File: src/rtl/rom_loader.sv
// rtl/rom_loader.sv - byte-stream loader with a combinational read port for the lookup memory
// Optional running XOR checksum on csum when ROM_LOADER_CSUM_EN is defined.
module rom_loader #(
  parameter int DATA_W = 8,
  parameter int ADDR_W = 3
) (
  input  logic              CLK100MHZ,
  input  logic              CPU_RESETN,
  input  logic              start,
  input  logic [ADDR_W-1:0] start_addr,
  input  logic [ADDR_W:0]   load_len,
  input  logic              abort,
  input  logic              wr_valid,
  input  logic [DATA_W-1:0] wr_data,
  output logic              wr_ready,
  output logic              busy,
  output logic              done,
  input  logic [ADDR_W-1:0] rd_addr,
  output logic [DATA_W-1:0] rd_data,
  output logic [DATA_W-1:0] csum
);
  localparam int DEPTH = 2**ADDR_W;
  localparam logic [ADDR_W:0] DEPTH_L = (ADDR_W+1)'(DEPTH);
  localparam logic [ADDR_W:0] ONE_L   = (ADDR_W+1)'(1);

  typedef enum logic [1:0] {S_IDLE, S_LOAD, S_DONE} state_e;

  state_e            state_q, state_d;
  logic [ADDR_W-1:0] ptr_q, ptr_d;
  logic [ADDR_W:0]   rem_q, rem_d;
  logic [DATA_W-1:0] mem_q [DEPTH];
  logic [ADDR_W:0]   len_eff;
  logic              xfer;

  // A length of zero means a full-depth load; anything beyond DEPTH is clamped.
  always_comb begin
    len_eff = load_len;
    if (load_len == '0 || load_len > DEPTH_L) len_eff = DEPTH_L;
  end

  always_comb begin
    state_d  = state_q;
    ptr_d    = ptr_q;
    rem_d    = rem_q;
    wr_ready = 1'b0;
    busy     = 1'b0;
    done     = 1'b0;
    xfer     = 1'b0;
    unique case (state_q)
      S_IDLE: begin
        if (start) begin
          state_d = S_LOAD;
          ptr_d   = start_addr;
          rem_d   = len_eff;
        end
      end
      S_LOAD: begin
        wr_ready = 1'b1;
        busy     = 1'b1;
        // Abort wins over a coincident byte: nothing is written on the abort edge.
        if (abort) begin
          state_d = S_IDLE;
        end else if (wr_valid) begin
          xfer  = 1'b1;
          ptr_d = ptr_q + 1'b1;
          rem_d = rem_q - 1'b1;
          if (rem_q == ONE_L) state_d = S_DONE;
        end
      end
      S_DONE: begin
        done    = 1'b1;
        state_d = S_IDLE;
      end
      default: state_d = S_IDLE;
    endcase
  end

  always_ff @(posedge CLK100MHZ or negedge CPU_RESETN) begin
    if (!CPU_RESETN) begin
      state_q <= S_IDLE;
      ptr_q   <= '0;
      rem_q   <= '0;
    end else begin
      state_q <= state_d;
      ptr_q   <= ptr_d;
      rem_q   <= rem_d;
    end
  end

  always_ff @(posedge CLK100MHZ or negedge CPU_RESETN) begin
    if (!CPU_RESETN) begin
      for (int i = 0; i < DEPTH; i++) mem_q[i] <= '0;
    end else if (xfer) begin
      mem_q[ptr_q] <= wr_data;
    end
  end

  assign rd_data = mem_q[rd_addr];

`ifdef ROM_LOADER_CSUM_EN
  logic [DATA_W-1:0] csum_q, csum_d;
  logic              start_ok;

  assign start_ok = (state_q == S_IDLE) && start;

  always_comb begin
    csum_d = csum_q;
    if (start_ok)  csum_d = '0;
    else if (xfer) csum_d = csum_q ^ wr_data;
  end

  always_ff @(posedge CLK100MHZ or negedge CPU_RESETN) begin
    if (!CPU_RESETN) csum_q <= '0;
    else             csum_q <= csum_d;
  end

  assign csum = csum_q;
`else
  assign csum = '0;
`endif

endmodule

File: config.mk
export PLATFORM = ihp-sg13g2
export DESIGN_NAME = rom_loader
export DESIGN_NICKNAME = d
export VERILOG_FILES = /design/src/rtl/rom_loader.sv
export SDC_FILE = /design/constraint.sdc
export NUM_CORES = 1
export LEC_CHECK = 0
export ABC_AREA = 1
export BUFFER_PORTS_ARGS = -buffer_cell sg13g2_buf_2
export CORE_MARGIN = 20
export CORE_UTILIZATION = 60
export DETAILED_ROUTE_END_ITERATION = 10
export PLACE_DENSITY_LB_ADDON = 0.25
export SYNTH_ARGS = -nofsm -noshare
export SYNTH_HDL_FRONTEND = slang
export SYNTH_SLANG_ARGS = --single-unit
File: constraint.sdc
create_clock -name CLK100MHZ -period 1.4 [get_ports CLK100MHZ]
set_input_delay 0.28 -clock CLK100MHZ [delete_from_list [all_inputs] [get_ports CLK100MHZ]]
set_output_delay 0.28 -clock CLK100MHZ [all_outputs]
set_load 0.01 [all_outputs]
==> flow_summary.ini, run 1 <==
[power_and_ir_drop]
irDropWorstVdd_mv = 10.3
p_leak_uw = 0.330
power_density_mw_per_mm2 = 901

[finish]
nets = 646
fillers = 696
drive_gt1_share_pct = 12.1
area_growth_pct = 5.16
antenna_cells = 0
final_util_pct = 64.9
regArea_mm2 = 0.00358
multi_input_area_mm2 = 0.00335

[critical_path]
worstReg2RegStart = ptr_q[1]
critPathMostFrequentCell = nand2_1
startpoint_type = primary input
r2r_end = mem_q[41]
cp_max_fo = 8
critical_path_cell_count = 10
rrSetupSlack_ns = 0.23
cp_slowest_stage_delay_ns = 0.10
crit_type = in2out
cp-startpoint = rd_addr[2]
critical_path_required_ns = 1.12
reg2regPathDepth = 6
crit_end = rd_data[3]
path_delay_family = buffers and inverters
crit_buf_inv = 5
crit_arrival_ns = 1.01
end_kind = output port
path_cells = buf_4, inv_2, buf_8, buf_2, nand2b_1, nand3_1, nand2_1, nand2_1, nand2_1, buf_2
cp_slowest_cell = buf_4

[logic_synthesis]
netlist.top_cell.by_area = dfrbpq_1
synth_seq_area_share_pct = 44.2
synth_most_common_cell = nand2_1
synth_top_flop_cell = dfrbpq_1
ys_warn_count = 1
netlist_instances = 548
avgSynthCellArea_um2 = 14.8
ys_seq_elements = 73
syn_area_mm2 = 0.00809
synth_area_leaders = dfrbpq_1 44%, nand2_1 17%, nand4_1 8.6%
yosysTopAreaCellShare_pct = 44.2
ys_types = 22
ys_top_cells_by_count = 189 x nand2_1, 73 x dfrbpq_1, 64 x nand4_1, 49 x nand2b_1, 37 x nand3_1

[clocking]
clockBufferDepth = 2
cts_made_buffers = 17
clk_transition_reported_paths_ns = 0.03
htree_levels = 4
clk_latency_ns = 0.34
cts_root_buffer = buf_4
hold_buffers = 0
clock-sinks = 73
cts_tree = built

[route]
drt_pre_antenna_iters = 4
drcViolationCount = 0
wl_per_cell_um = 24.1
detail-route-antenna-nets = 0
highest_layer = Metal5
wl_metal4_um = 744
dr_wl_metal3_um = 6570
wl_um = 15100
wl_metal2_um = 7790
via_count = 3881
drt_iter0_markers = 225
via_per_inst = 6.18

[grt]
antenna_found_initial = 0
gr-usage-all-layers_pct = 8.84
grt_max_degree = 17
grt_pass1_vias = 3801
grt_first_pass_wirelength_um = 23900
grt_overflow_total = 0

[die]
num_rows = 30
start_util_pct = 61.7
pin_count = 42
nWellTaps = 0
core_mm2 = 0.0131
die_w_um = 156
die_h_um = 156
dieArea_mm2 = 0.0244

[timing]
rsz0062_at_grt = false
period_share_pct = 92.3
timing_hold_violations_final = 0
fin_ws_ns = 0.108
fin_crit_ns = 1.29
slew_headroom_pct = 86.4
tns_ns = 0
drv_fanout = 1
slew_violations = 0
skew_ns = 0.00716
worst_pin_slew_ns = 0.340
max_freq_mhz = 774
setup_viol = 0

[run_status]
status = finished, violations left
violations = fanout limit

[placed_design]
dp_hpwl_um = 11900
io_buffers = 33
dpl_worst_slack_ns = 0.0168
place.gp.congestion = 0.515

[hold_path]
hp-class = in2reg

[job]
cap_violations = 0
registers in the layout, summed over array words and instances (netlist names):
register  flops
rem_q         4
ptr_q         3
mem_q        64
state_q       2
how the worst min path moves through the flow:
stage | from | to | slack, ns | cells past startpoint
floorplan | mem_q[10] | mem_q[10] | 0.26 | 2
global placement | mem_q[42] | mem_q[42] | 0.27 | 2
detailed placement | mem_q[6] | mem_q[6] | 0.28 | 2
CTS | abort | state_q[1] | 0.07 | 2
global route | abort | state_q[1] | 0.06 | 2
finish | abort | state_q[1] | 0.09 | 2
where the power goes:
group | internal [µW] | switching (µW) | total (µW)
logic | 759 | 1050 | 1810
clock network | 876 | 571 | 1450
registers | 4050 | 365 | 4410
total | 5680 | 1980 | 7670
worst reg2reg max path, stage delays in order (launching register included):
cell and delay (ns):
dfrbpq_1 0.26, inv_1 0.08, nor2_1 0.28, nand3_1 0.14, buf_1 0.17, nand2_1 0.07, nand2_1 0.06
repair_timing:
action | CTS | global route
setup buffers | 0 | 1
endpoints found under the setup margin | 1 | 7
resized for setup | 1 | 7
pin swaps | 0 | 2
layer usage:
metal | GRT usage (%) | up-vias
Metal5 | 0 | -
Metal1 | - | 1995
Metal3 | 13.6 | 149
Metal4 | 0.133 | 2
Metal2 | 22.7 | 1735
stage by stage:
| stage | cells | hold slack, ns | power (µW) | instance area, µm² |
|---|---|---|---|---|
| 2_1_floorplan | 555 | 0.263 | 5940 | 8140 |
| 4_1_cts | 627 | 0.0691 | 7650 | 8480 |
| 3_3_place_gp | 603 | 0.274 | 6120 | 8040 |
| 3_5_place_dp | 603 | 0.277 | 6200 | 8040 |
| 6_report | 628 | 0.0857 | 7670 | 8510 |
| 5_1_grt | 628 | 0.0567 | 8050 | 8510 |
placed cells by master, fill, tap and decap left out, drive strengths merged, types with 2 or more instances in the layout:
| cell | n |
|---|---|
| inv | 22 |
| nand4 | 64 |
| xnor2 | 2 |
| nor2b | 5 |
| dfrbpq | 73 |
| nand3 | 37 |
| nor2 | 22 |
| nand2 | 190 |
| o21ai | 23 |
| nand2b | 49 |
| nor3 | 3 |
| tielo | 8 |
| buf | 129 |
layout make-up:
class | count | share of cell area (%)
Inverter | 15 | 1.19
Clock inverter | 7 | 0.448
Tie cell | 8 | 0.682
Multi-Input combinational cell | 396 | 39.3
Timing Repair Buffer | 112 | 11.7
Clock buffer | 17 | 4.61
Sequential cell | 73 | 42.1
logic make-up after synthesis:
family                 share of synthesized area [%]
buffers and inverters                           14.3
XOR/XNOR                                       0.359
flip-flops                                      44.2
other                                         0.0897
AO/OA/AOI/OAI                                   2.71
AND/OR/NAND/NOR                                 38.3
No activity file was read; power rests on OpenSTA's default activity.
==> inputs of run 2 (changes only) <==
--- a/config.mk
+++ b/config.mk
@@ -8,7 +8,7 @@
 export ABC_AREA = 1
 export BUFFER_PORTS_ARGS = -buffer_cell sg13g2_buf_2
 export CORE_MARGIN = 20
-export CORE_UTILIZATION = 60
+export CORE_UTILIZATION = 50
 export DETAILED_ROUTE_END_ITERATION = 10
 export PLACE_DENSITY_LB_ADDON = 0.25
 export SYNTH_ARGS = -nofsm -noshare
==> constraint.sdc (replaced) <==
create_clock -name CLK100MHZ -period 1.3 [get_ports CLK100MHZ]
set_input_delay 0.26 -clock CLK100MHZ [delete_from_list [all_inputs] [get_ports CLK100MHZ]]
set_output_delay 0.26 -clock CLK100MHZ [all_outputs]
set_load 0.01 [all_outputs]
==> flow_summary.ini, run 2 (same netlist as run 1, synthesis figures left out) <==
[route]
wl_um = 15900
wl_metal4_um = 403
dr_wl_metal3_um = 7420
wl_per_cell_um = 24.7
drt_pre_antenna_iters = 4
via_count = 3880
drcViolationCount = 0
drt_iter0_markers = 179
wl_metal2_um = 8070
detail-route-antenna-nets = 0
via_per_inst = 6.02

[critical_path]
reg2regPathDepth = 5
end_kind = output port
cp_max_fo = 8
cp-startpoint = rd_addr[2]
crit_type = in2out
r2r_end = mem_q[42]
rrSetupSlack_ns = 0.18
critical_path_required_ns = 1.04
startpoint_type = primary input
worstReg2RegStart = ptr_q[1]
crit_arrival_ns = 0.98
crit_end = rd_data[2]

[grt]
grt_first_pass_wirelength_um = 25200
antenna_found_initial = 0
gr-usage-all-layers_pct = 7.83
grt_pass1_vias = 3905
grt_overflow_total = 0
grt_max_degree = 17

[placed_design]
dp_hpwl_um = 12500
place.gp.congestion = 0.502
io_buffers = 33
placed_area_mm2 = 0.00834

[timing]
period_share_pct = 95.3
skew_ns = 0.00822
fin_crit_ns = 1.24
max_freq_mhz = 807
timing_hold_violations_final = 0
worst_pin_slew_ns = 0.281
drv_fanout = 1
rsz0062_at_grt = true
slew_violations = 0
setup_viol = 0
slew_headroom_pct = 88.8

[clocking]
htree_levels = 4
cts_root_buffer = buf_4
clk_transition_reported_paths_ns = 0.03
cts_made_buffers = 17
clk_latency_ns = 0.34
cts_tree = built
clockBufferDepth = 2
clock-sinks = 73

[finish]
antenna_cells = 0
final_cell_mix = 188 x nand2_1, 66 x buf_1, 64 x nand4_1, 61 x dfrbpq_1, 49 x nand2b_1
top_register = mem_q
largest_reg_flops = 64
regArea_mm2 = 0.00360
nets = 662
layout_commonest_cell = nand2_1
biggestRegsByFlops = mem_q (64), rem_q (4), ptr_q (3)
drive_gt1_share_pct = 15.4
multi_input_area_mm2 = 0.00335
design_area_mm2 = 0.00893
final_util_pct = 58.3
area_growth_pct = 10.3
fillers = 859

[hold_path]
hp-class = in2reg

[power_and_ir_drop]
total_power_uw = 8490
irDropWorstVdd_mv = 10.4
power_density_mw_per_mm2 = 950
p_leak_uw = 0.450

[die]
die_w_um = 167
num_rows = 32
start_util_pct = 52.8
nWellTaps = 0
core_mm2 = 0.0153
dieArea_mm2 = 0.0280
die_h_um = 167
pin_count = 42

[run_status]
violations = fanout limit
status = finished, violations left

[job]
cap_violations = 0
## run 2: changes by cell type in the layout (fill, tap and decap cells not counted), moves of 2 or more
cell,before,now
buf_2,42,45
buf_1,62,66
dfrbpq_1,71,61
buf_4,4,2
dfrbpq_2,2,12
buf_8,21,27
buf_16,0,5
## run 2: worst min path at each step
stage               from         end  slack (ns)  depth (start not counted)
5_1_grt            abort  state_q[1]        0.05                          2
3_3_place_gp    mem_q[8]    mem_q[8]        0.28                          2
4_1_cts            abort  state_q[1]        0.05                          2
6_report           abort  state_q[1]        0.06                          2
2_1_floorplan  mem_q[10]   mem_q[10]        0.26                          2
3_5_place_dp   mem_q[44]   mem_q[44]        0.28                          2
## run 2: final cells by class
cell class | count | share of cell area [%]
timing repair buffer | 128 | 15.5
clock inverter | 7 | 0.427
multi-input combinational | 396 | 37.6
inverter | 15 | 1.12
sequential | 73 | 40.3
tie | 8 | 0.650
clock buffer | 17 | 4.39
## run 2: routing by layer
layer,vias up,part of all wire [%],global-route usage (%)
Metal4,0,2.5,0.0639
Metal2,1771,51,18.7
Metal1,2029,-,-
Metal5,-,0,0
Metal3,80,47,13.2
## run 2: power breakdown
group	switching (µW)	internal [µW]
clock	647	944
sequential	442	4380
combinational	1160	905
total	2250	6230
## run 2: metrics by stage
| step | hold WS [ns] | setup TNS (ns) | worst slack [ns] | std cells |
|---|---|---|---|---|
| detailed placement | 0.282 | -0.591 | -0.148 | 619 |
| global route | 0.0506 | -0.0373 | -0.0147 | 644 |
| floorplan | 0.263 | 0 | 0.249 | 555 |
| finish | 0.0647 | 0 | 0.0612 | 644 |
| global placement | 0.279 | 0 | 0.0847 | 618 |
| CTS | 0.0509 | 0 | 0.00150 | 643 |
## run 2: timing repair
item,in CTS,in global routing
endpoints found under the setup margin,5,8
pin swaps,1,4
hold buffers,0,0
setup buffers,0,1
resized for setup,3,22
## run 2: critical path, stage by stage
cell and delay (ns):
buf_8 0.06, buf_16 0.07, buf_16 0.07, buf_16 0.07
buf_16 0.07, o21ai_1 0.09, o21ai_1 0.09, nand2_1 0.04
nand2_1 0.05, buf_2 0.10
==> inputs of run 3 (changes only) <==
==> constraint.sdc (replaced) <==
create_clock -name CLK100MHZ -period 1.2 [get_ports CLK100MHZ]
set_input_delay 0.24 -clock CLK100MHZ [delete_from_list [all_inputs] [get_ports CLK100MHZ]]
set_output_delay 0.24 -clock CLK100MHZ [all_outputs]
set_load 0.01 [all_outputs]
==> flow_summary.ini, run 3 (same netlist as run 1, synthesis figures left out) <==
[die]
start_util_pct = 52.8
num_rows = 32
die_h_um = 167
core_mm2 = 0.0153
die_w_um = 167
dieArea_mm2 = 0.0280
pin_count = 42
nWellTaps = 0

[timing]
max_freq_mhz = 834
fin_crit_ns = 1.20
setup_viol = 0
skew_ns = 0.00445
rsz0062_at_grt = true
fin_ws_ns = 0.000473
slew_headroom_pct = 89.5
tns_ns = 0
hold_slack_ns = 0.0528
timing_hold_violations_final = 0
period_share_pct = 100
slew_violations = 0
drv_fanout = 1
worst_pin_slew_ns = 0.263

[grt]
grt_max_degree = 17
use_metal3_pct = 12.7
metal4_usage_pct = 0.128
grt_first_pass_wirelength_um = 25000
antenna_found_initial = 0
groute.layer.metal2.usage_pct = 18.9
gr-usage-all-layers_pct = 7.73
top_usage_layer = Metal2
grt_overflow_total = 0
grt_pass1_vias = 3973

[route]
wl_um = 15700
via_count = 3982
via_per_inst = 6.19
drt_iter0_markers = 259
drcViolationCount = 0
wl_per_cell_um = 24.4
drt_pre_antenna_iters = 4
detail-route-antenna-nets = 0

[power_and_ir_drop]
p_clk_share_pct = 18.6
pwr-share-seq_pct = 56.7
internal-power_uw = 6750
p_leak_uw = 0.456
sw_frac_of_total_pct = 26.1
total_power_uw = 9130
power_switching_uw = 2380
irDropWorstVdd_mv = 40.3
power_density_mw_per_mm2 = 1050
combPwrFrac_pct = 24.6

[finish]
final_cell_mix = 186 x nand2_1, 70 x buf_1, 64 x nand4_1, 56 x dfrbpq_1, 49 x nand2b_1
multi_input_area_mm2 = 0.00336
design_area_mm2 = 0.00871
biggestRegsByFlops = mem_q (64), rem_q (4), ptr_q (3)
largest_reg_flops = 64
regArea_mm2 = 0.00361
area_growth_pct = 7.58
layout_commonest_cell = nand2_1
antenna_cells = 0
drive_gt1_share_pct = 15.9
nets = 661
fillers = 891
top_register = mem_q

[critical_path]
crit_arrival_ns = 0.96
reg2regPathDepth = 10
cp_max_fo = 2
startpoint_type = flip-flop
end_kind = output port
critical_path_required_ns = 0.96
crit_type = reg2out

[placed_design]
dp_hpwl_um = 12100
placed_area_mm2 = 0.00809
dpl_worst_slack_ns = -0.186
place.gp.congestion = 0.502
io_buffers = 33

[clocking]
clock-sinks = 73
clk_transition_reported_paths_ns = 0.03
cts_root_buffer = buf_4
clockBufferDepth = 2
clk_latency_ns = 0.34
cts_tree = built
htree_levels = 4
cts_made_buffers = 17

[run_status]
status = finished, violations left
violations = fanout limit

[job]
cap_violations = 0

[hold_path]
worstHoldPathCells = 2
hp-class = in2reg
==> run 3: cell types whose count changed in the layout (fill, tap and decap cells not counted), moves of 2 or more <==
| cell | change |
|---|---|
| buf_1 | +4 |
| buf_16 | -5 |
| buf_2 | +3 |
| buf_8 | -3 |
| dfrbpq_1 | -5 |
| dfrbpq_2 | +5 |
| nand2_1 | -2 |
| nand2_2 | +2 |
==> run 3: power groups by stage <==
stage	Sequential [µW]	Clock [µW]	Combinational, µW
floorplan	4960	0	1960
detailed placement	5170	0	2110
finish	5180	1700	2250
CTS	5140	1730	2190
global route	5260	1820	2500
global placement	5170	0	2050
==> run 3: timing repair <==
action	in CTS	in global routing
setup endpoints to repair	39	74
gates resized for setup	11	21
pin swaps	3	12
endpoints found under the hold margin	0	0
hold buffers	0	0
setup buffers	8	3
==> run 3: metrics by stage <==
stage,utilization [%],instances
after CTS,56.3,641
after global routing,56.8,643
after global placement,52.8,608
after floorplan,-,555
after detailed placement,52.8,609
final,56.8,643
==> run 3: worst max-delay path, stage by stage (launching register included) <==
cell and delay (ns):
dfrbpq_1 0.19, nand2b_1 0.07, nand3_1 0.09, o21ai_1 0.06
nand2_1 0.08, nand2_2 0.05, buf_2 0.09
==> run 3: path summary, 6_finish.rpt <==
check | from | endpoint | slack (ns)
setup / recovery | mem_q[59] | rd_data[3] | 0.0005
hold / removal | abort | state_q[1] | 0.05
setup reg to reg | state_q[1] | mem_q[47] | 0.10
hold reg to reg | mem_q[25] | mem_q[25] | 0.29
max in group asynchronous | CPU_RESETN | ptr_q[1] | 0.71
min in group asynchronous | CPU_RESETN | mem_q[36] | 0.15
==> run 3: per-layer routing <==
layer / vias up / wire length (µm)
Metal1: 2028 / -
Metal2: 1838 / 8080
Metal3: 116 / 7120
Metal4: 0 / 499
Metal5: - / 0
==> run 3: final cells by class <==
cell class / count / share of cell area [%]
Clock buffer: 17 / 4.50
Clock inverter: 7 / 0.438
Inverter: 15 / 1.17
Multi-Input combinational cell: 396 / 38.6
Sequential cell: 73 / 41.4
Tie cell: 8 / 0.667
Timing Repair Buffer: 127 / 13.2
